$ cat src/rtl/board_pkg.sv
// rtl/board_pkg.sv - shared constants, state encoding and helpers for the brick board
//
// Purpose : common definitions for board_ctrl and board_req_arb.
// Contents: NUM_BLOCKS, IDX_W, FULL_MASK, board_state_t, idx_to_onehot().
package board_pkg;

    localparam int NUM_BLOCKS = 16;
    localparam int IDX_W      = 4;

    localparam logic [NUM_BLOCKS-1:0] FULL_MASK = 16'hFFFF;

    typedef enum logic [1:0] {
        ST_IDLE    = 2'd0,
        ST_PLAY    = 2'd1,
        ST_CLEARED = 2'd2,
        ST_RELOAD  = 2'd3
    } board_state_t;

    function automatic logic [NUM_BLOCKS-1:0] idx_to_onehot(input logic [IDX_W-1:0] idx);
        idx_to_onehot = NUM_BLOCKS'(1) << idx;
    endfunction

endpackage

$ cat src/rtl/board_req_arb.sv
// rtl/board_req_arb.sv - hit request handshake and fixed-priority requester select
//
// Purpose : samples requests, presents one accepted index per cycle to the
//           board, and returns a one-cycle ack qualified by the board's verdict.
// Macro   : BOARD_CTRL_AUX_REQ_EN adds a second (lower priority) requester.
// Ports   : pclk, reset          clock / synchronous active-high reset
//           i_hit_req, i_hit_idx primary request (held until ack)
//           o_hit_ack, o_hit_valid
//           i_aux_req, i_aux_idx, o_aux_ack, o_aux_valid (macro only)
//           i_eval_valid         board verdict for o_accept_idx this cycle
//           o_accept, o_accept_idx  request sampled this cycle
module board_req_arb
    import board_pkg::*;
(
    input  logic             pclk,
    input  logic             reset,
    input  logic             i_hit_req,
    input  logic [IDX_W-1:0] i_hit_idx,
    output logic             o_hit_ack,
    output logic             o_hit_valid,
`ifdef BOARD_CTRL_AUX_REQ_EN
    input  logic             i_aux_req,
    input  logic [IDX_W-1:0] i_aux_idx,
    output logic             o_aux_ack,
    output logic             o_aux_valid,
`endif
    input  logic             i_eval_valid,
    output logic             o_accept,
    output logic [IDX_W-1:0] o_accept_idx
);

    logic r_hit_ack;
    logic r_hit_valid;
    logic w_hit_sel;

    // While our ack is on the wire the requester is still dropping its
    // request, so that cycle is never sampled: one accept per two cycles.
    assign w_hit_sel = i_hit_req & ~r_hit_ack;

`ifdef BOARD_CTRL_AUX_REQ_EN
    logic r_aux_ack;
    logic r_aux_valid;
    logic w_aux_sel;

    // aux only gets a turn when hit is not being sampled, so a held hit
    // request yields to aux during its own ack cycle.
    assign w_aux_sel    = i_aux_req & ~r_aux_ack & ~w_hit_sel;
    assign o_accept     = w_hit_sel | w_aux_sel;
    assign o_accept_idx = w_hit_sel ? i_hit_idx : i_aux_idx;

    always_ff @(posedge pclk) begin
        if (reset) begin
            r_aux_ack   <= 1'b0;
            r_aux_valid <= 1'b0;
        end else begin
            r_aux_ack   <= w_aux_sel;
            r_aux_valid <= w_aux_sel & i_eval_valid;
        end
    end

    assign o_aux_ack   = r_aux_ack;
    assign o_aux_valid = r_aux_valid;
`else
    assign o_accept     = w_hit_sel;
    assign o_accept_idx = i_hit_idx;
`endif

    always_ff @(posedge pclk) begin
        if (reset) begin
            r_hit_ack   <= 1'b0;
            r_hit_valid <= 1'b0;
        end else begin
            r_hit_ack   <= w_hit_sel;
            r_hit_valid <= w_hit_sel & i_eval_valid;
        end
    end

    assign o_hit_ack   = r_hit_ack;
    assign o_hit_valid = r_hit_valid;

endmodule

$ cat src/rtl/board_ctrl.sv
// rtl/board_ctrl.sv - 4x4 brick map owner: hit queueing, vblank commit, score, level FSM
//
// Purpose : queues block hits as pending destroys and folds them into the
//           displayed mask only on the rising edge of vertical blank.
// Macro   : BOARD_CTRL_AUX_REQ_EN adds the aux_req/aux_idx/aux_ack/aux_valid port set.
// Ports   : pclk, reset                 clock / synchronous active-high reset
//           vblnk_in                    vertical blank, rising edge = commit
//           start                       one-cycle game start (IDLE only)
//           hit_req, hit_idx            collision request / block index
//           hit_ack, hit_valid          one-cycle ack / block was alive
//           blocks_out                  committed destroyed mask (1 = gone)
//           blocks_left                 live blocks incl. pending destroys
//           score_out, level_out        saturating score / wrapping level
//           level_clear                 pulse on entry to CLEARED
//           state_out                   IDLE=0 PLAY=1 CLEARED=2 RELOAD=3
module board_ctrl
    import board_pkg::*;
#(
    parameter int SCORE_W      = 12,
    parameter int POINTS       = 1,
    parameter int CLEAR_FRAMES = 60
) (
    input  logic                  pclk,
    input  logic                  reset,
    input  logic                  vblnk_in,
    input  logic                  start,
    input  logic                  hit_req,
    input  logic [IDX_W-1:0]      hit_idx,
    output logic                  hit_ack,
    output logic                  hit_valid,
`ifdef BOARD_CTRL_AUX_REQ_EN
    input  logic                  aux_req,
    input  logic [IDX_W-1:0]      aux_idx,
    output logic                  aux_ack,
    output logic                  aux_valid,
`endif
    output logic [NUM_BLOCKS-1:0] blocks_out,
    output logic [4:0]            blocks_left,
    output logic [SCORE_W-1:0]    score_out,
    output logic [3:0]            level_out,
    output logic                  level_clear,
    output logic [1:0]            state_out
);

    localparam int FC_W = $clog2(CLEAR_FRAMES + 1);

    board_state_t          r_state;
    board_state_t          w_next_state;
    logic                  r_vblnk_q;
    logic [NUM_BLOCKS-1:0] r_blocks;
    logic [NUM_BLOCKS-1:0] r_pending;
    logic [4:0]            r_left;
    logic [SCORE_W-1:0]    r_score;
    logic [3:0]            r_level;
    logic                  r_level_clear;
    logic [FC_W-1:0]       r_frame_cnt;

    logic                  w_vb_rise;
    logic                  w_accept;
    logic [IDX_W-1:0]      w_accept_idx;
    logic [NUM_BLOCKS-1:0] w_onehot;
    logic                  w_eval_valid;
    logic                  w_hit_ok;
    logic [NUM_BLOCKS-1:0] w_new;
    logic [NUM_BLOCKS-1:0] w_commit_mask;
    logic [SCORE_W:0]      w_score_sum;
    logic                  w_frames_done;

    board_req_arb u_arb (
        .pclk         (pclk),
        .reset        (reset),
        .i_hit_req    (hit_req),
        .i_hit_idx    (hit_idx),
        .o_hit_ack    (hit_ack),
        .o_hit_valid  (hit_valid),
`ifdef BOARD_CTRL_AUX_REQ_EN
        .i_aux_req    (aux_req),
        .i_aux_idx    (aux_idx),
        .o_aux_ack    (aux_ack),
        .o_aux_valid  (aux_valid),
`endif
        .i_eval_valid (w_eval_valid),
        .o_accept     (w_accept),
        .o_accept_idx (w_accept_idx)
    );

    assign w_vb_rise = vblnk_in & ~r_vblnk_q;

    // A block is hittable only if it is neither on screen as destroyed nor
    // already queued; this is what rejects duplicates within one frame.
    assign w_onehot      = idx_to_onehot(w_accept_idx);
    assign w_eval_valid  = (r_state == ST_PLAY) && ((w_onehot & (r_blocks | r_pending)) == '0);
    assign w_hit_ok      = w_accept & w_eval_valid;
    assign w_new         = w_hit_ok ? w_onehot : '0;

    // A hit accepted on the commit edge itself goes straight into this commit.
    assign w_commit_mask = r_blocks | r_pending | w_new;

    assign w_score_sum   = {1'b0, r_score} + (SCORE_W + 1)'(POINTS);
    assign w_frames_done = (r_frame_cnt == FC_W'(CLEAR_FRAMES - 1));

    always_ff @(posedge pclk) begin
        if (reset) begin
            r_state <= ST_IDLE;
        end else begin
            r_state <= w_next_state;
        end
    end

    always_comb begin
        w_next_state = r_state;
        case (r_state)
            ST_IDLE: begin
                if (start) begin
                    w_next_state = ST_PLAY;
                end
            end
            ST_PLAY: begin
                if (w_vb_rise && (w_commit_mask == FULL_MASK)) begin
                    w_next_state = ST_CLEARED;
                end
            end
            ST_CLEARED: begin
                if (w_vb_rise && w_frames_done) begin
                    w_next_state = ST_RELOAD;
                end
            end
            ST_RELOAD: begin
                w_next_state = ST_PLAY;
            end
            default: begin
                w_next_state = ST_IDLE;
            end
        endcase
    end

    always_ff @(posedge pclk) begin
        if (reset) begin
            r_vblnk_q     <= 1'b0;
            r_blocks      <= '0;
            r_pending     <= '0;
            r_left        <= 5'(NUM_BLOCKS);
            r_score       <= '0;
            r_level       <= '0;
            r_level_clear <= 1'b0;
            r_frame_cnt   <= '0;
        end else begin
            r_vblnk_q     <= vblnk_in;
            r_level_clear <= (r_state == ST_PLAY) && (w_next_state == ST_CLEARED);

            case (r_state)
                ST_IDLE: begin
                    r_blocks  <= '0;
                    r_pending <= '0;
                    if (start) begin
                        r_score <= '0;
                        r_level <= '0;
                    end
                end
                ST_PLAY: begin
                    if (w_hit_ok) begin
                        r_left <= r_left - 5'd1;
                        r_score <= w_score_sum[SCORE_W] ? '1 : w_score_sum[SCORE_W-1:0];
                    end
                    if (w_vb_rise) begin
                        r_blocks  <= w_commit_mask;
                        r_pending <= '0;
                    end else begin
                        r_pending <= r_pending | w_new;
                    end
                end
                ST_CLEARED: begin
                    if (w_vb_rise) begin
                        r_frame_cnt <= w_frames_done ? '0 : r_frame_cnt + FC_W'(1);
                    end
                end
                ST_RELOAD: begin
                    r_blocks    <= '0;
                    r_pending   <= '0;
                    r_left      <= 5'(NUM_BLOCKS);
                    r_level     <= r_level + 4'd1;
                    r_frame_cnt <= '0;
                end
                default: begin
                    r_pending <= '0;
                end
            endcase
        end
    end

    assign blocks_out  = r_blocks;
    assign blocks_left = r_left;
    assign score_out   = r_score;
    assign level_out   = r_level;
    assign level_clear = r_level_clear;
    assign state_out   = r_state;

endmodule
$ cat config.mk
export PLATFORM = ihp-sg13g2
export DESIGN_NAME = board_ctrl
export DESIGN_NICKNAME = d
export VERILOG_FILES = /design/src/rtl/board_pkg.sv /design/src/rtl/board_req_arb.sv /design/src/rtl/board_ctrl.sv
export SDC_FILE = /design/constraint.sdc
export NUM_CORES = 1
export LEC_CHECK = 0
export BUFFER_PORTS_ARGS = -buffer_cell sg13g2_buf_4
export CAP_MARGIN = 20
export CORE_MARGIN = 20
export CORE_UTILIZATION = 50
export CTS_BUF_LIST = sg13g2_buf_4
export DETAILED_ROUTE_END_ITERATION = 7
export GPL_ROUTABILITY_DRIVEN = 0
export PLACE_DENSITY = 0.8
export RECOVER_POWER = 25
export SYNTH_ARGS = -nofsm -noshare
export SYNTH_HDL_FRONTEND = slang
export SYNTH_SLANG_ARGS = --single-unit
$ cat constraint.sdc
create_clock -name pclk -period 1.9 [get_ports pclk]
set_input_delay 0.19 -clock pclk [delete_from_list [all_inputs] [get_ports pclk]]
set_output_delay 0.19 -clock pclk [all_outputs]
set_load 0.01 [all_outputs]
After elaboration in Yosys (flattened, before gate mapping)
Index checks and enable logic that the tools add are counted.
{ "word_totals": {"in_bits": 9, "reg_bits": 65, "elab_cells": 72, "out_inout_bits": 42} }
{ "op_classes": {"shifts": 1, "reduce_logical": 17, "n_addsub": 4, "n_eq_ne": 10, "n_mux": 20, "bitwise_logic": 9} }
{ "op_table": {"columns": ["operator", "count"], "rows": [
  ["$pmux 16 s2", 2],
  ["$mux 16", 3],
  ["$or 16x16->16", 3],
  ["$mux 12", 3],
  ["$pmux 12 s2", 1],
  ["$and 16x16->16", 1],
  ["$eq 16x16->1 const B", 1],
  ["$logic_not 16->1", 1],
  ["$shl 1x4->16 const A", 1],
  ["$add 12x1->13 const B", 1],
  ["$mux 6", 2],
  ["$pmux 6 s2", 1],
  ["$pmux 5 s2", 1],
  ["$reduce_bool 2->1", 5],
  ["$pmux 2 s4", 1],
  ["$pmux 4 s2", 1],
  ["$reduce_and 2->1", 4],
  ["$add 6x1->6 const B", 1],
  ["$eq 2x2->1 const B", 3],
  ["$eq 6x6->1 const B", 1],
  ["$mux 2", 3],
  ["$ne 2x2->1 const B", 3],
  ["$mux 5", 1],
  ["$sub 5x1->5 const B", 1],
  ["other kinds (10)", 16]
]} }

Longest topological paths before layout
Gate-level depths: netlist (run 1).
{ "depth": {"word_depth": 13, "depth_mapped": 11, "ltp_nobuf": 7} }

By module
From an unflattened synthesis (run 1), not the netlist that was laid out.
{ "unflattened": {"hier_cells": 447, "area_unflattened_um2": 6734.6} }
{ "by_module_without_submodules": {"columns": ["mod", "area_each_um2", "cells_each", "seq_area_each_um2", "n_inst"], "rows": [
  ["board_ctrl", 6551.3, 435, 3086.3, 1],
  ["board_req_arb", 183.3, 12, 98.0, 1]
]} }

Least setup slack after synthesis (run 1)
No wires, ideal clock.
{ "synth_timing": {"path_kind": "reg-to-reg", "startpoint": "register r_state[0], in the netlist state_out[0]", "endpoint": "register r_state[1], in the netlist state_out[1]", "stages_incl_launch_ff": 8, "path_buffers": 0, "required_ns": 1.783, "arrival_ns": 1.292, "path_slack_ns": 0.491, "period_less_slack_ns": 1.409, "setup_time_ns": 0.117, "path_cell_list": "dfrbpq_1 > nor2b_2 > nand3_1 > a221oi_1 > nand4_1 > and2_1 > nor4_2 > a21o_1"} }
{ "synth_via": {"elab_chain_cells": 9, "word_cells_on_any_way": 12, "classes_between": "eq/ne (4); mux (3); bitwise (2); reduce/logical (3)"} }
{ "synth_rtl": {"columns": ["item", "line_no", "text"], "rows": [
  ["start, declared", "board_ctrl.sv:47", "board_state_t r_state;"],
  ["start signal, assigned", "board_ctrl.sv:106", "r_state <= w_next_state;"],
  ["$eq 2x1->1", "board_ctrl.sv:92, board_ctrl.sv:112", null],
  ["$logic_and 1x1->1", "board_ctrl.sv:92", "assign w_eval_valid = (r_state == ST_PLAY) && ((w_onehot & (r_blocks | r_pending)) == '0);"],
  ["$and 1x1->1", "board_ctrl.sv:93", "assign w_hit_ok = w_accept & w_eval_valid;"],
  ["$mux 16", "board_ctrl.sv:94", "assign w_new = w_hit_ok ? w_onehot : '0;"],
  ["$or 16x16->16", "board_ctrl.sv:97", "assign w_commit_mask = r_blocks | r_pending | w_new;"],
  ["$eq 16x16->1", "board_ctrl.sv:119", "if (w_vb_rise && (w_commit_mask == FULL_MASK)) begin"],
  ["$logic_and 1x1->1", "board_ctrl.sv:119", null],
  ["$mux 2", "board_ctrl.sv:119", null],
  ["$pmux 2 s4 *", "board_ctrl.sv:112", "case (r_state)"]
]} }
Mark *: on every way between the ends. The rest lies on a longest branch, timed or not.
A chain may end at the register's enable or synchronous reset.

Final worst setup path (run 1)
{ "layout_timing": {"startpoint": "register r_score[0], in the netlist score_out[0]", "endpoint": "register r_score[2], in the netlist score_out[2]"} }
{ "layout_via": {"elab_chain_cells": 4} }
{ "layout_rtl": {"columns": ["item", "line_no", "text"], "rows": [
  ["start, declared", "board_ctrl.sv:53", "logic [SCORE_W-1:0] r_score;"],
  ["start signal, assigned", "board_ctrl.sv:163", "r_score <= w_score_sum[SCORE_W] ? '1 : w_score_sum[SCORE_W-1:0];"],
  ["$add 12x1->13", "board_ctrl.sv:99", "assign w_score_sum = {1'b0, r_score} + (SCORE_W + 1)'(POINTS);"],
  ["$mux 12", "board_ctrl.sv:163", null],
  ["$mux 12", "board_ctrl.sv:161", "if (w_hit_ok) begin"],
  ["$pmux 12 s2", "board_ctrl.sv:151", "case (r_state)"]
]} }
No other way between the ends. The select of a mux whose other input is x is not followed.

==> impl_metrics.prom, run 1 <==
# TYPE chip_impl_metric gauge
chip_impl_metric{name="cp_max_fo",unit=""} 8
chip_impl_info{name="crit_slowest_cell",value="dfrbpq_1"} 1
chip_impl_info{name="timing.critical_path.to_type",value="flip-flop"} 1
chip_impl_metric{name="cts.htree.levels",unit=""} 4
chip_impl_metric{name="post-cts-setup-buffers",unit=""} 0
chip_impl_metric{name="final_core_util",unit=""} 0.626
chip_impl_metric{name="cts.sinks",unit=""} 65
chip_impl_metric{name="route.detailed.vias_per_inst",unit=""} 5.90
chip_impl_info{name="synth_top_area_cell",value="dfrbpq_1"} 1
chip_impl_metric{name="wl_per_cell",unit="um"} 22.3
chip_impl_metric{name="well_tap_count",unit=""} 0
chip_impl_metric{name="drt_pass1_iterations",unit=""} 4
chip_impl_metric{name="first_global_vias",unit=""} 3526
chip_impl_metric{name="grt-ovfl-total",unit=""} 0
chip_impl_metric{name="final_nets",unit=""} 601
chip_impl_info{name="tritoncts",value="built"} 1
chip_impl_info{name="cts_root_buffer",value="buf_4"} 1
chip_impl_metric{name="max_cap_viols",unit=""} 0
chip_impl_metric{name="nFillCells",unit=""} 734
chip_impl_metric{name="area_of_the_mapped_netlist",unit="um^2"} 6750
chip_impl_metric{name="cts_hold_repair.buffers",unit=""} 0
chip_impl_info{name="final_cell_mix",value="nor2_1 (71), dfrbpq_1 (65), tiehi (65), o21ai_1 (49), a21oi_1 (47)"} 1
chip_impl_metric{name="syn-mean-instance-area",unit="um^2"} 14.9
chip_impl_metric{name="grt_pass1_wl",unit="um"} 21400
chip_impl_metric{name="tns",unit="ns"} 0
chip_impl_metric{name="dr.first_iter.drc_count",unit=""} 176
chip_impl_info{name="grt_setup_unrepaired",value="no"} 1
chip_impl_metric{name="transition_at_the_pin_with_the_smallest_max_transition_slack",unit="ns"} 0.292
chip_impl_metric{name="dp.cells",unit=""} 573
chip_impl_metric{name="grt_max_degree",unit=""} 17
chip_impl_info{name="status",value="finished, violations left"} 1
chip_impl_metric{name="initial_core_util",unit=""} 0.515
chip_impl_info{name="timing.critical_path.cells",value="nand4_1 -> nor2_2 -> nand4_1 -> or3_1 -> buf_1 -> o21ai_1 -> o21ai_1 -> a21oi_1"} 1
chip_impl_metric{name="timing.clock.skew",unit="ns"} 0.00608
chip_impl_metric{name="final-instance-count-excl-fill",unit=""} 605
chip_impl_metric{name="drt_drc_violations_left",unit=""} 0
chip_impl_metric{name="path_buf_inv",unit=""} 1
chip_impl_metric{name="timing.slew.headroom",unit=""} 0.884
chip_impl_metric{name="yosysTopAreaCellShare",unit=""} 0.472
chip_impl_metric{name="place_hpwl",unit="um"} 10700
chip_impl_metric{name="maxSlewViolCount",unit=""} 0
chip_impl_metric{name="number_of_antenna_violations_at_the_first_check_in_global_routing",unit=""} 0
chip_impl_metric{name="ys_types",unit=""} 35
chip_impl_metric{name="synth.ff_latch_count",unit=""} 65
chip_impl_metric{name="cts_resized",unit=""} 0
chip_impl_metric{name="path_clk_slew",unit="ns"} 0.04
chip_impl_metric{name="cp_data_arrival_time",unit="ns"} 1.85
chip_impl_metric{name="drv_fanout",unit=""} 1
chip_impl_metric{name="crit_required",unit="ns"} 2.06
chip_impl_metric{name="antenna_left",unit=""} 0
chip_impl_metric{name="vias",unit=""} 3570
chip_impl_metric{name="port_buffers",unit=""} 50
chip_impl_metric{name="seq_total_area_yosys",unit=""} 0.472
chip_impl_metric{name="period_needed",unit="ns"} 1.69
chip_impl_info{name="layout.cells.most_common",value="nor2_1"} 1
chip_impl_metric{name="core_region_area",unit="um^2"} 13100
chip_impl_metric{name="timing.final.crit_share",unit=""} 0.890
chip_impl_metric{name="totalWireLength",unit="um"} 13500
chip_impl_info{name="violations_in_the_final_reports",value="fanout limit"} 1
chip_impl_metric{name="cts_buffers",unit=""} 17
chip_impl_metric{name="setup_viol",unit=""} 0
chip_impl_metric{name="pwr_density_cell",unit="nW/um^2"} 331
chip_impl_metric{name="die-height",unit="um"} 156
chip_impl_info{name="worstHoldPathType",value="primary input to flip-flop"} 1
chip_impl_metric{name="rows",unit=""} 30
chip_impl_info{name="timing.critical_path.from_type",value="flip-flop"} 1
chip_impl_metric{name="crit_path_max_incr_delay",unit="ns"} 0.28
chip_impl_metric{name="leakage",unit="nW"} 334
chip_impl_metric{name="synth-warning-count",unit=""} 1
chip_impl_metric{name="cts.path.max_buffers",unit=""} 2
chip_impl_metric{name="maxClockFrequency",unit="GHz"} 0.591
chip_impl_metric{name="fp.dieArea",unit="um^2"} 24400
chip_impl_metric{name="design.portCount",unit=""} 51
chip_impl_metric{name="clkLatencyLatePin",unit="ns"} 0.28
chip_impl_metric{name="hold_viol_final",unit=""} 0
chip_impl_metric{name="post_route_cells_drive_above_1_share",unit=""} 0.0942
chip_impl_info{name="worst-setup-path-type",value="flip-flop to flip-flop"} 1
chip_impl_metric{name="number_of_standard_cells_after_synthesis",unit=""} 454
chip_impl_info{name="yosys-top-cells-area",value="dfrbpq_1 (47%), nor2_1 (7.6%), o21ai_1 (6.6%), a21oi_1 (6.3%), nand2_1 (4.4%)"} 1
chip_impl_info{name="timing.critical_path.max_delay_family",value="simple AND/OR/NAND/NOR gates"} 1
chip_impl_metric{name="die_width",unit="um"} 156
chip_impl_metric{name="grtUsageTotal",unit=""} 0.0774
chip_impl_metric{name="antennaDiodeCount",unit=""} 0
chip_impl_metric{name="area_delta_synth_final",unit="%"} 21.6
chip_impl_metric{name="peakVddDrop",unit="mV"} 3.23
-- registers in the layout, summed over array words and instances, names as in the netlist --
name / flops
level_clear: 1
level_out: 4
r_vblnk_q: 1
blocks_left: 5
blocks_out: 16
u_arb.o_hit_ack: 1
state_out: 2
r_pending: 16
u_arb.o_hit_valid: 1
score_out: 12
r_frame_cnt: 6
-- Yosys cell counts --
cell type	count
nor2_1	71
dfrbpq_1	65
o21ai_1	49
a21oi_1	47
nand2_1	41
and2_1	18
nor3_1	17
nand2b_1	14
buf_1	13
a21o_1	12
nor2b_1	12
or2_1	11
a22oi_1	9
inv_1	9
nand3_1	8
nand4_1	7
and4_1	6
nor4_1	6
a221oi_1	4
buf_2	4
nor2_2	4
mux2_1	3
nand3b_1	3
nor3_2	3
and3_1	2
buf_4	2
buf_8	2
inv_2	2
nor2b_2	2
xnor2_1	2
xor2_1	2
a21oi_2	1
nor4_2	1
or3_1	1
tiehi	1
-- per-layer routing --
metal	global-route usage	wire length (um)	vias up
Metal4	0.00895	796	6
Metal3	0.113	5590	125
Metal1	-	-	1845
Metal5	0	31	-
Metal2	0.199	7090	1594
-- metrics by stage --
step / hold slack, ns / area [um^2] / setup WS (ns) / total power [mW]
final: 0.0686 / 8210 / 0.208 / 2.72
after global placement: 0.281 / 7930 / 0.257 / 2.04
after detailed placement: 0.286 / 7930 / 0.217 / 2.04
after floorplan: 0.270 / 7220 / 0.491 / 1.99
after CTS: 0.0472 / 8260 / 0.234 / 2.74
after global routing: 0.0299 / 8210 / 0.0687 / 2.82
-- kinds of logic (layout without fill, tap and decap cells) --
logic type,Yosys count,count (layout),synth area share
flops,65,65,0.472
xor+xnor,4,4,0.00860
mux,3,3,0.00806
compound gates,122,122,0.177
buf+inv,32,119,0.0400
other cells,1,65,0.00108
simple gates,227,227,0.294
-- final timing paths --
check                                    from             end  slack (ns)  cells past startpoint
worst min-delay path                    reset  r_frame_cnt[2]        0.07                      2
worst min register to register  r_pending[13]   r_pending[13]        0.30                      2
worst max register to register   score_out[0]    score_out[2]        0.21                      8
worst max-delay path             score_out[0]    score_out[2]        0.21                      8
-- layout make-up --
cell class / count / area, um^2 / area share
Tie cell: 65 / 472 / 0.0574
Sequential cell: 65 / 3180 / 0.388
Clock inverter: 15 / 81.6 / 0.00994
Inverter: 11 / 63.5 / 0.00773
Timing Repair Buffer: 76 / 875 / 0.106
Clock buffer: 17 / 247 / 0.0300
Multi-Input combinational cell: 356 / 3290 / 0.401
-- power breakdown --
part	total (mW)	internal [mW]	switching, mW
clock network	0.701	0.349	0.352
registers	1.87	1.86	0.00902
logic	0.153	0.0518	0.101
total	2.72	2.26	0.462
(Power assumes the default switching activity.)
==> run 2: changes to the inputs <==
--- a/config.mk
+++ b/config.mk
@@ -14,6 +14,7 @@
 export GPL_ROUTABILITY_DRIVEN = 0
 export PLACE_DENSITY = 0.8
 export RECOVER_POWER = 25
+export SETUP_SLACK_MARGIN = 0.4
 export SYNTH_ARGS = -nofsm -noshare
 export SYNTH_HDL_FRONTEND = slang
 export SYNTH_SLANG_ARGS = --single-unit
==> run 2 against run 1 <==
The flow still finishes with violations (fanout limit). Non-clock buffer count rose by 37. Register-to-register slack better by 0.16 ns. Utilization grew 2.9 points. Count of clock-buffer cells in the layout is the same. Combinational power grew 9%. First-iteration DRC count grew 8.0%. Clock skew increased by 0.0037 ns. Worst hold slack got worse by 0.0035 ns. Critical endpoint is now score_out[4]. Largest cell class unchanged. Highest routed layer unchanged.
==> impl_metrics.prom, run 2 (same netlist as run 1, synthesis figures left out) <==
# TYPE chip_impl_metric gauge
chip_impl_metric{name="drt_drc_violations_left",unit=""} 0
chip_impl_metric{name="final-instance-count-excl-fill",unit=""} 642
chip_impl_metric{name="first_global_vias",unit=""} 3577
chip_impl_metric{name="maxSlewViolCount",unit=""} 0
chip_impl_metric{name="tns",unit="ns"} 0
chip_impl_metric{name="cts.htree.levels",unit=""} 4
chip_impl_info{name="worstReg2RegEnd",value="score_out[4]"} 1
chip_impl_info{name="worstHoldPathType",value="primary input to flip-flop"} 1
chip_impl_metric{name="well_tap_count",unit=""} 0
chip_impl_metric{name="leakage",unit="nW"} 321
chip_impl_info{name="timing.critical_path.max_delay_family",value="buffers and inverters"} 1
chip_impl_metric{name="final_nets",unit=""} 638
chip_impl_metric{name="timing.final.crit_share",unit=""} 0.809
chip_impl_metric{name="number_of_antenna_violations_at_the_first_check_in_global_routing",unit=""} 0
chip_impl_info{name="grt_setup_unrepaired",value="yes"} 1
chip_impl_metric{name="hold_viol_final",unit=""} 0
chip_impl_metric{name="timing.clock.skew",unit="ns"} 0.00980
chip_impl_metric{name="metal3_wirelength",unit="um"} 5800
chip_impl_metric{name="timing.slew.headroom",unit=""} 0.895
chip_impl_metric{name="transition_at_the_pin_with_the_smallest_max_transition_slack",unit="ns"} 0.264
chip_impl_metric{name="wl_per_cell",unit="um"} 22.4
chip_impl_info{name="timing.critical_path.cells",value="nand4_1 -> buf_1 -> buf_1 -> buf_1 -> buf_1 -> buf_1 -> buf_1 -> buf_1 -> buf_1 -> buf_1 -> buf_1 -> o21ai_1 -> o21ai_1 -> a21oi_1"} 1
chip_impl_metric{name="worstSetupPathDepth",unit=""} 14
chip_impl_info{name="timing.critical_path.to_type",value="flip-flop"} 1
chip_impl_metric{name="grt-ovfl-total",unit=""} 0
chip_impl_metric{name="dr.first_iter.drc_count",unit=""} 190
chip_impl_metric{name="postLayoutCellArea",unit="um^2"} 8590
chip_impl_metric{name="cts.path.max_buffers",unit=""} 2
chip_impl_info{name="path_common_cell",value="buf_1"} 1
chip_impl_info{name="status",value="finished, violations left"} 1
chip_impl_metric{name="antenna_left",unit=""} 0
chip_impl_metric{name="port_buffers",unit=""} 50
chip_impl_metric{name="cts.sinks",unit=""} 65
chip_impl_metric{name="crit_path_max_incr_delay",unit="ns"} 0.26
chip_impl_metric{name="grtUsageTotal",unit=""} 0.0788
chip_impl_metric{name="drv_fanout",unit=""} 1
chip_impl_metric{name="peakVddDrop",unit="mV"} 3.59
chip_impl_metric{name="core_region_area",unit="um^2"} 13100
chip_impl_metric{name="dp.cells",unit=""} 573
chip_impl_metric{name="grt_pass1_wl",unit="um"} 21800
chip_impl_metric{name="path_clk_slew",unit="ns"} 0.05
chip_impl_info{name="worst-setup-path-type",value="flip-flop to flip-flop"} 1
chip_impl_metric{name="rows",unit=""} 30
chip_impl_metric{name="fin_hold_ws",unit="ns"} 0.0651
chip_impl_metric{name="die_width",unit="um"} 156
chip_impl_info{name="timing.critical_path.to",value="score_out[4]"} 1
chip_impl_metric{name="area_delta_synth_final",unit="%"} 27.3
chip_impl_metric{name="final_core_util",unit=""} 0.655
chip_impl_metric{name="maxClockFrequency",unit="GHz"} 0.651
chip_impl_metric{name="crit_required",unit="ns"} 2.07
chip_impl_info{name="critical_path.startpoint",value="score_out[1]"} 1
chip_impl_metric{name="die-height",unit="um"} 156
chip_impl_metric{name="period_needed",unit="ns"} 1.54
chip_impl_metric{name="vias",unit=""} 3803
chip_impl_metric{name="drt-metal2-wl",unit="um"} 7430
chip_impl_metric{name="worst_r2r_path_depth",unit=""} 14
chip_impl_info{name="tritoncts",value="built"} 1
chip_impl_metric{name="fp.dieArea",unit="um^2"} 24400
chip_impl_metric{name="pwr_density_cell",unit="nW/um^2"} 320
chip_impl_metric{name="cts_hold_repair.buffers",unit=""} 0
chip_impl_metric{name="place_hpwl",unit="um"} 10700
chip_impl_info{name="top_signal_layer_used",value="Metal5"} 1
chip_impl_metric{name="design.portCount",unit=""} 51
chip_impl_info{name="cts_root_buffer",value="buf_4"} 1
chip_impl_metric{name="drt_pass1_iterations",unit=""} 4
chip_impl_metric{name="post_route_cells_drive_above_1_share",unit=""} 0.137
chip_impl_metric{name="cp_data_arrival_time",unit="ns"} 1.70
chip_impl_metric{name="route.detailed.vias_per_inst",unit=""} 5.92
chip_impl_metric{name="initial_core_util",unit=""} 0.515
chip_impl_metric{name="clkLatencyLatePin",unit="ns"} 0.29
chip_impl_info{name="final_cell_mix",value="nor2_1 (68), tiehi (65), dfrbpq_1 (61), buf_1 (58), o21ai_1 (49)"} 1
chip_impl_metric{name="antennaDiodeCount",unit=""} 0
chip_impl_info{name="violations_in_the_final_reports",value="fanout limit"} 1
chip_impl_metric{name="setup_viol",unit=""} 0
chip_impl_metric{name="cp_max_fo",unit=""} 6
chip_impl_metric{name="max_cap_viols",unit=""} 0
chip_impl_info{name="crit_slowest_cell",value="dfrbpq_1"} 1
chip_impl_metric{name="placed_instance_area",unit="um^2"} 7930
chip_impl_metric{name="nFillCells",unit=""} 693
chip_impl_metric{name="grt_max_degree",unit=""} 17
chip_impl_metric{name="path_buf_inv",unit=""} 10
chip_impl_metric{name="cts_buffers",unit=""} 17
chip_impl_info{name="critical_path.reg2reg.startpoint",value="score_out[1]"} 1
chip_impl_metric{name="worst-r2r-setup-slack",unit="ns"} 0.36
chip_impl_info{name="layout.cells.most_common",value="nor2_1"} 1
chip_impl_metric{name="dr_wl_metal4",unit="um"} 1150
chip_impl_info{name="timing.critical_path.from_type",value="flip-flop"} 1
chip_impl_metric{name="totalWireLength",unit="um"} 14400
[run 2: changes by cell type in the layout (fill, tap and decap cells not counted), sizes merged]
| cell | before | now |
|---|---|---|
| dlygate4sd2 | 19 | 16 |
| buf | 74 | 114 |
[run 2: layer usage]
layer	track usage	vias to the layer above
Metal1	-	1918
Metal2	0.204	1694
Metal3	0.114	189
Metal4	0.00952	2
Metal5	0	-
[run 2: area by class of cell]
cell class / instances / area, um^2 / share of cell area
multi-input cells: 356 / 3370 / 0.392
tie cells: 65 / 472 / 0.0549
clock buffers: 17 / 247 / 0.0287
inverters: 11 / 63.5 / 0.00739
flip-flops and latches: 65 / 3190 / 0.371
clock inverters: 15 / 81.6 / 0.00950
repair buffers: 113 / 1160 / 0.136
[run 2: power breakdown]
part	total [mW]	internal, mW	switching, mW
logic	0.167	0.0599	0.107
clock network	0.712	0.349	0.362
registers	1.87	1.86	0.00890
total	2.75	2.27	0.479
[run 2: stage by stage]
| stage | setup WS, ns | total power, mW |
|---|---|---|
| global placement | 0.257 | 2.04 |
| global route | 0.262 | 2.84 |
| CTS | 0.391 | 2.75 |
| floorplan | 0.491 | 1.99 |
| detailed placement | 0.217 | 2.04 |
| finish | 0.363 | 2.75 |
[run 2: repair_timing]
| item | in CTS | in global routing |
|---|---|---|
| setup buffers | 7 | 30 |
| gates resized for setup | 4 | 24 |
| pin swaps | 5 | 18 |
| setup endpoints to repair | 34 | 47 |
| gates cloned | 0 | 0 |
[run 2: worst min-delay path by stage]
stage / startpoint / endpoint / depth (start not counted)
2_1_floorplan: r_pending[2] / r_pending[2] / 2
5_1_grt: reset / r_frame_cnt[0] / 2
6_report: reset / u_arb.o_hit_ack / 2
3_5_place_dp: r_pending[9] / r_pending[9] / 2
4_1_cts: reset / r_frame_cnt[2] / 2
3_3_place_gp: r_pending[4] / r_pending[4] / 2
[run 2: worst reg2reg max path, delay by kind of cell, from the launching register on]
family	cells	stage delay, ns
compound gates	3	0.26
buf+inv	10	0.71
flops	1	0.26
simple gates	1	0.19
==> run 3: changes to the inputs <==
--- a/config.mk
+++ b/config.mk
@@ -5,6 +5,7 @@
 export SDC_FILE = /design/constraint.sdc
 export NUM_CORES = 1
 export LEC_CHECK = 0
+export ABC_AREA = 1
 export BUFFER_PORTS_ARGS = -buffer_cell sg13g2_buf_4
 export CAP_MARGIN = 20
 export CORE_MARGIN = 20
@@ -12,7 +13,7 @@
 export CTS_BUF_LIST = sg13g2_buf_4
 export DETAILED_ROUTE_END_ITERATION = 7
 export GPL_ROUTABILITY_DRIVEN = 0
-export PLACE_DENSITY = 0.8
+export PLACE_DENSITY = 0.83
 export RECOVER_POWER = 25
 export SETUP_SLACK_MARGIN = 0.4
 export SYNTH_ARGS = -nofsm -noshare
==> constraint.sdc (replaced) <==
create_clock -name pclk -period 1.25 [get_ports pclk]
set_input_delay 0.125 -clock pclk [delete_from_list [all_inputs] [get_ports pclk]]
set_output_delay 0.125 -clock pclk [all_outputs]
set_load 0.01 [all_outputs]
==> run 3 against run 2 <==
Cell count is 25% higher. Die area is 1.2% lower. Area after synthesis is 1.6% lower. Fmax is 8.0% lower. Global-route usage is 1.4 points higher. Combinational power is 130% higher. Utilization is 17 points higher. First-iteration DRC count is 89% higher. The flow finishes with violations (fanout limit, setup timing). Worst hold slack worse by 0.021 ns. Clock power is 54% higher. Critical path depth is 4 higher. Routed wire length is 32% higher.
==> impl_metrics.prom, run 3 <==
# TYPE chip_impl_metric gauge
chip_impl_info{name="status",value="finished, violations left"} 1
chip_impl_info{name="violations_in_the_final_reports",value="fanout limit, setup timing"} 1
chip_impl_metric{name="period_needed",unit="ns"} 1.67
chip_impl_metric{name="fin_hold_ws",unit="ns"} 0.0437
chip_impl_metric{name="path_clk_slew",unit="ns"} 0.05
chip_impl_info{name="worst-setup-path-type",value="flip-flop to flip-flop"} 1
chip_impl_metric{name="timing.clock.skew",unit="ns"} 0.0108
chip_impl_metric{name="wl_per_cell",unit="um"} 23.7
chip_impl_metric{name="die-height",unit="um"} 155
chip_impl_metric{name="fp.dieArea",unit="um^2"} 24100
chip_impl_metric{name="rows",unit=""} 29
chip_impl_metric{name="syn-mean-instance-area",unit="um^2"} 14.0
chip_impl_metric{name="timing.final.crit_share",unit=""} 1.34
chip_impl_info{name="ys_top_cells_by_count",value="nand2_1 (84), dfrbpq_1 (65), inv_1 (61), nor2_1 (57), a21oi_1 (39)"} 1
chip_impl_metric{name="die_width",unit="um"} 155
chip_impl_info{name="cts_root_buffer",value="buf_4"} 1
chip_impl_metric{name="number_of_antenna_violations_at_the_first_check_in_global_routing",unit=""} 0
chip_impl_metric{name="leakage",unit="nW"} 237
chip_impl_metric{name="crit_path_max_incr_delay",unit="ns"} 0.19
chip_impl_info{name="layout.cells.most_common",value="buf_1"} 1
chip_impl_metric{name="grt-ovfl-total",unit=""} 0
chip_impl_info{name="worstHoldPathType",value="primary input to flip-flop"} 1
chip_impl_metric{name="totalWireLength",unit="um"} 19000
chip_impl_metric{name="cp_data_arrival_time",unit="ns"} 1.82
chip_impl_metric{name="place_ws",unit="ns"} -0.383
chip_impl_metric{name="drv_fanout",unit=""} 1
chip_impl_metric{name="well_tap_count",unit=""} 0
chip_impl_info{name="final_cell_mix",value="buf_1 (151), tiehi (65), inv_1 (61), nand2_2 (60), buf_4 (59)"} 1
chip_impl_metric{name="cp_max_fo",unit=""} 3
chip_impl_info{name="timing.critical_path.to_type",value="flip-flop"} 1
chip_impl_metric{name="crit_required",unit="ns"} 1.40
chip_impl_metric{name="initial_core_util",unit=""} 0.528
chip_impl_metric{name="route.detailed.vias_per_inst",unit=""} 5.71
chip_impl_metric{name="design.portCount",unit=""} 51
chip_impl_info{name="tritoncts",value="built"} 1
chip_impl_metric{name="transition_at_the_pin_with_the_smallest_max_transition_slack",unit="ns"} 0.247
chip_impl_metric{name="cts.path.max_buffers",unit=""} 2
chip_impl_metric{name="clkLatencyLatePin",unit="ns"} 0.29
chip_impl_metric{name="timing.slew.headroom",unit=""} 0.902
chip_impl_metric{name="hold_path_depth",unit=""} 3
chip_impl_metric{name="hold_viol_final",unit=""} 0
chip_impl_metric{name="antennaDiodeCount",unit=""} 0
chip_impl_metric{name="pwr_density_cell",unit="nW/um^2"} 414
chip_impl_metric{name="seq_total_area_yosys",unit=""} 0.479
chip_impl_metric{name="port_buffers",unit=""} 50
chip_impl_metric{name="tns",unit="ns"} -10.71
chip_impl_info{name="grt_setup_unrepaired",value="yes"} 1
chip_impl_metric{name="maxClockFrequency",unit="GHz"} 0.599
chip_impl_metric{name="drt_drc_violations_left",unit=""} 0
chip_impl_info{name="yosysMostFrequentCell",value="nand2_1"} 1
chip_impl_metric{name="maxSlewViolCount",unit=""} 0
chip_impl_metric{name="drt_pass1_iterations",unit=""} 5
chip_impl_metric{name="cts.htree.levels",unit=""} 4
chip_impl_metric{name="max_cap_viols",unit=""} 0
chip_impl_metric{name="cts.sinks",unit=""} 65
chip_impl_info{name="path_common_cell",value="buf_1"} 1
chip_impl_metric{name="area_of_the_mapped_netlist",unit="um^2"} 6650
chip_impl_metric{name="setup_viol",unit=""} 53
chip_impl_metric{name="synth.ff_latch_count",unit=""} 65
chip_impl_info{name="yosys-top-cells-area",value="dfrbpq_1 (48%), nand2_1 (9.2%), nor2_1 (6.2%), a21oi_1 (5.3%), o21ai_1 (5.1%)"} 1
chip_impl_metric{name="first_global_vias",unit=""} 4110
chip_impl_metric{name="final_nets",unit=""} 799
chip_impl_info{name="crit_slowest_cell",value="dfrbpq_2"} 1
chip_impl_metric{name="antenna_left",unit=""} 0
chip_impl_info{name="timing.critical_path.from_type",value="flip-flop"} 1
chip_impl_metric{name="peakVddDrop",unit="mV"} 5.48
chip_impl_metric{name="grt_pass1_wl",unit="um"} 25700
chip_impl_metric{name="grtUsageTotal",unit=""} 0.0928
chip_impl_metric{name="final_worst_setup_slack",unit="ns"} -0.420
chip_impl_metric{name="ys_types",unit=""} 32
chip_impl_info{name="synth-main-ff-cell",value="dfrbpq_1"} 1
chip_impl_metric{name="core_region_area",unit="um^2"} 12600
chip_impl_metric{name="post_route_cells_drive_above_1_share",unit=""} 0.335
chip_impl_metric{name="final_core_util",unit=""} 0.829
chip_impl_metric{name="grt_max_degree",unit=""} 17
chip_impl_metric{name="number_of_standard_cells_after_synthesis",unit=""} 475
chip_impl_metric{name="vias",unit=""} 4582
chip_impl_info{name="synth_top_area_cell",value="dfrbpq_1"} 1
chip_impl_info{name="timing.critical_path.cells",value="nand2b_2 -> buf_2 -> buf_2 -> buf_1 -> buf_1 -> buf_1 -> buf_1 -> buf_1 -> buf_1 -> buf_1 -> buf_1 -> buf_1 -> buf_1 -> nor2_2 -> nand2b_1 -> nor2_2 -> nand3_1 -> nor3_2"} 1
chip_impl_metric{name="area_delta_synth_final",unit="%"} 56.9
chip_impl_metric{name="dr.first_iter.drc_count",unit=""} 359
chip_impl_metric{name="place_hpwl",unit="um"} 11500
chip_impl_metric{name="worst_r2r_path_depth",unit=""} 18
chip_impl_metric{name="yosysTopAreaCellShare",unit=""} 0.479
chip_impl_metric{name="synth-warning-count",unit=""} 1
chip_impl_metric{name="cts_buffers",unit=""} 17
==> run 3: what timing repair did <==
| action | CTS | global route |
|---|---|---|
| pin swaps | 11 | 20 |
| hold endpoints to repair | 1 | 3 |
| setup endpoints to repair | 62 | 72 |
| hold buffers | 1 | 2 |
| setup buffers | 33 | 14 |
| gates resized for setup | 71 | 90 |
==> run 3: power breakdown <==
part	switching (mW)	internal [mW]
clock network	0.565	0.531
registers	0.0116	2.83
logic	0.219	0.158
==> run 3: cell type report <==
cell class	count	area [um^2]
multi-input cells	327	3370
flip-flops and latches	65	3200
repair buffers	247	2630
fillers	402	2140
tie cells	65	472
inverters	67	432
clock buffers	17	247
clock inverters	15	81.6
==> run 3: worst paths after layout <==
path | startpoint | to | slack (ns)
max | blocks_out[0] | level_clear | -0.42
min | vblnk_in | r_vblnk_q | 0.04
max reg2reg | blocks_out[0] | level_clear | -0.42
min reg2reg | r_pending[4] | r_pending[4] | 0.29
==> run 3: logic make-up after synthesis <==
group	Yosys count	synth area share
xor gates and xnor gates	7	0.0153
and+or+nand+nor	236	0.299
other	1	0.00109
DFF	65	0.479
buffers and inverters	82	0.0857
AOI/OAI and AO/OA	84	0.119
==> run 3: metal layers <==
layer	GRT usage	vias to the layer above	wire (um)	part of all wire
Metal3	0.129	334	7040	0.37
Metal5	0	-	72	0.0038
Metal4	0.00768	6	2010	0.11
Metal1	-	2151	-	-
Metal2	0.250	2091	9900	0.52
==> run 3: worst max-delay path, delay by kind of cell, from the launching register on <==
kind	cells	cell delay, ns
buffers and inverters	12	0.83
flip-flops	1	0.19
AND/OR/NAND/NOR	6	0.55
==> run 3: stage by stage <==
step	instances	power, mW	cell area (um^2)
5_1_grt	803	4.44	10400
2_1_floorplan	539	3.05	7320
4_1_cts	787	4.23	9820
3_3_place_gp	721	3.14	8910
6_report	803	4.32	10400
3_5_place_dp	721	3.15	8910
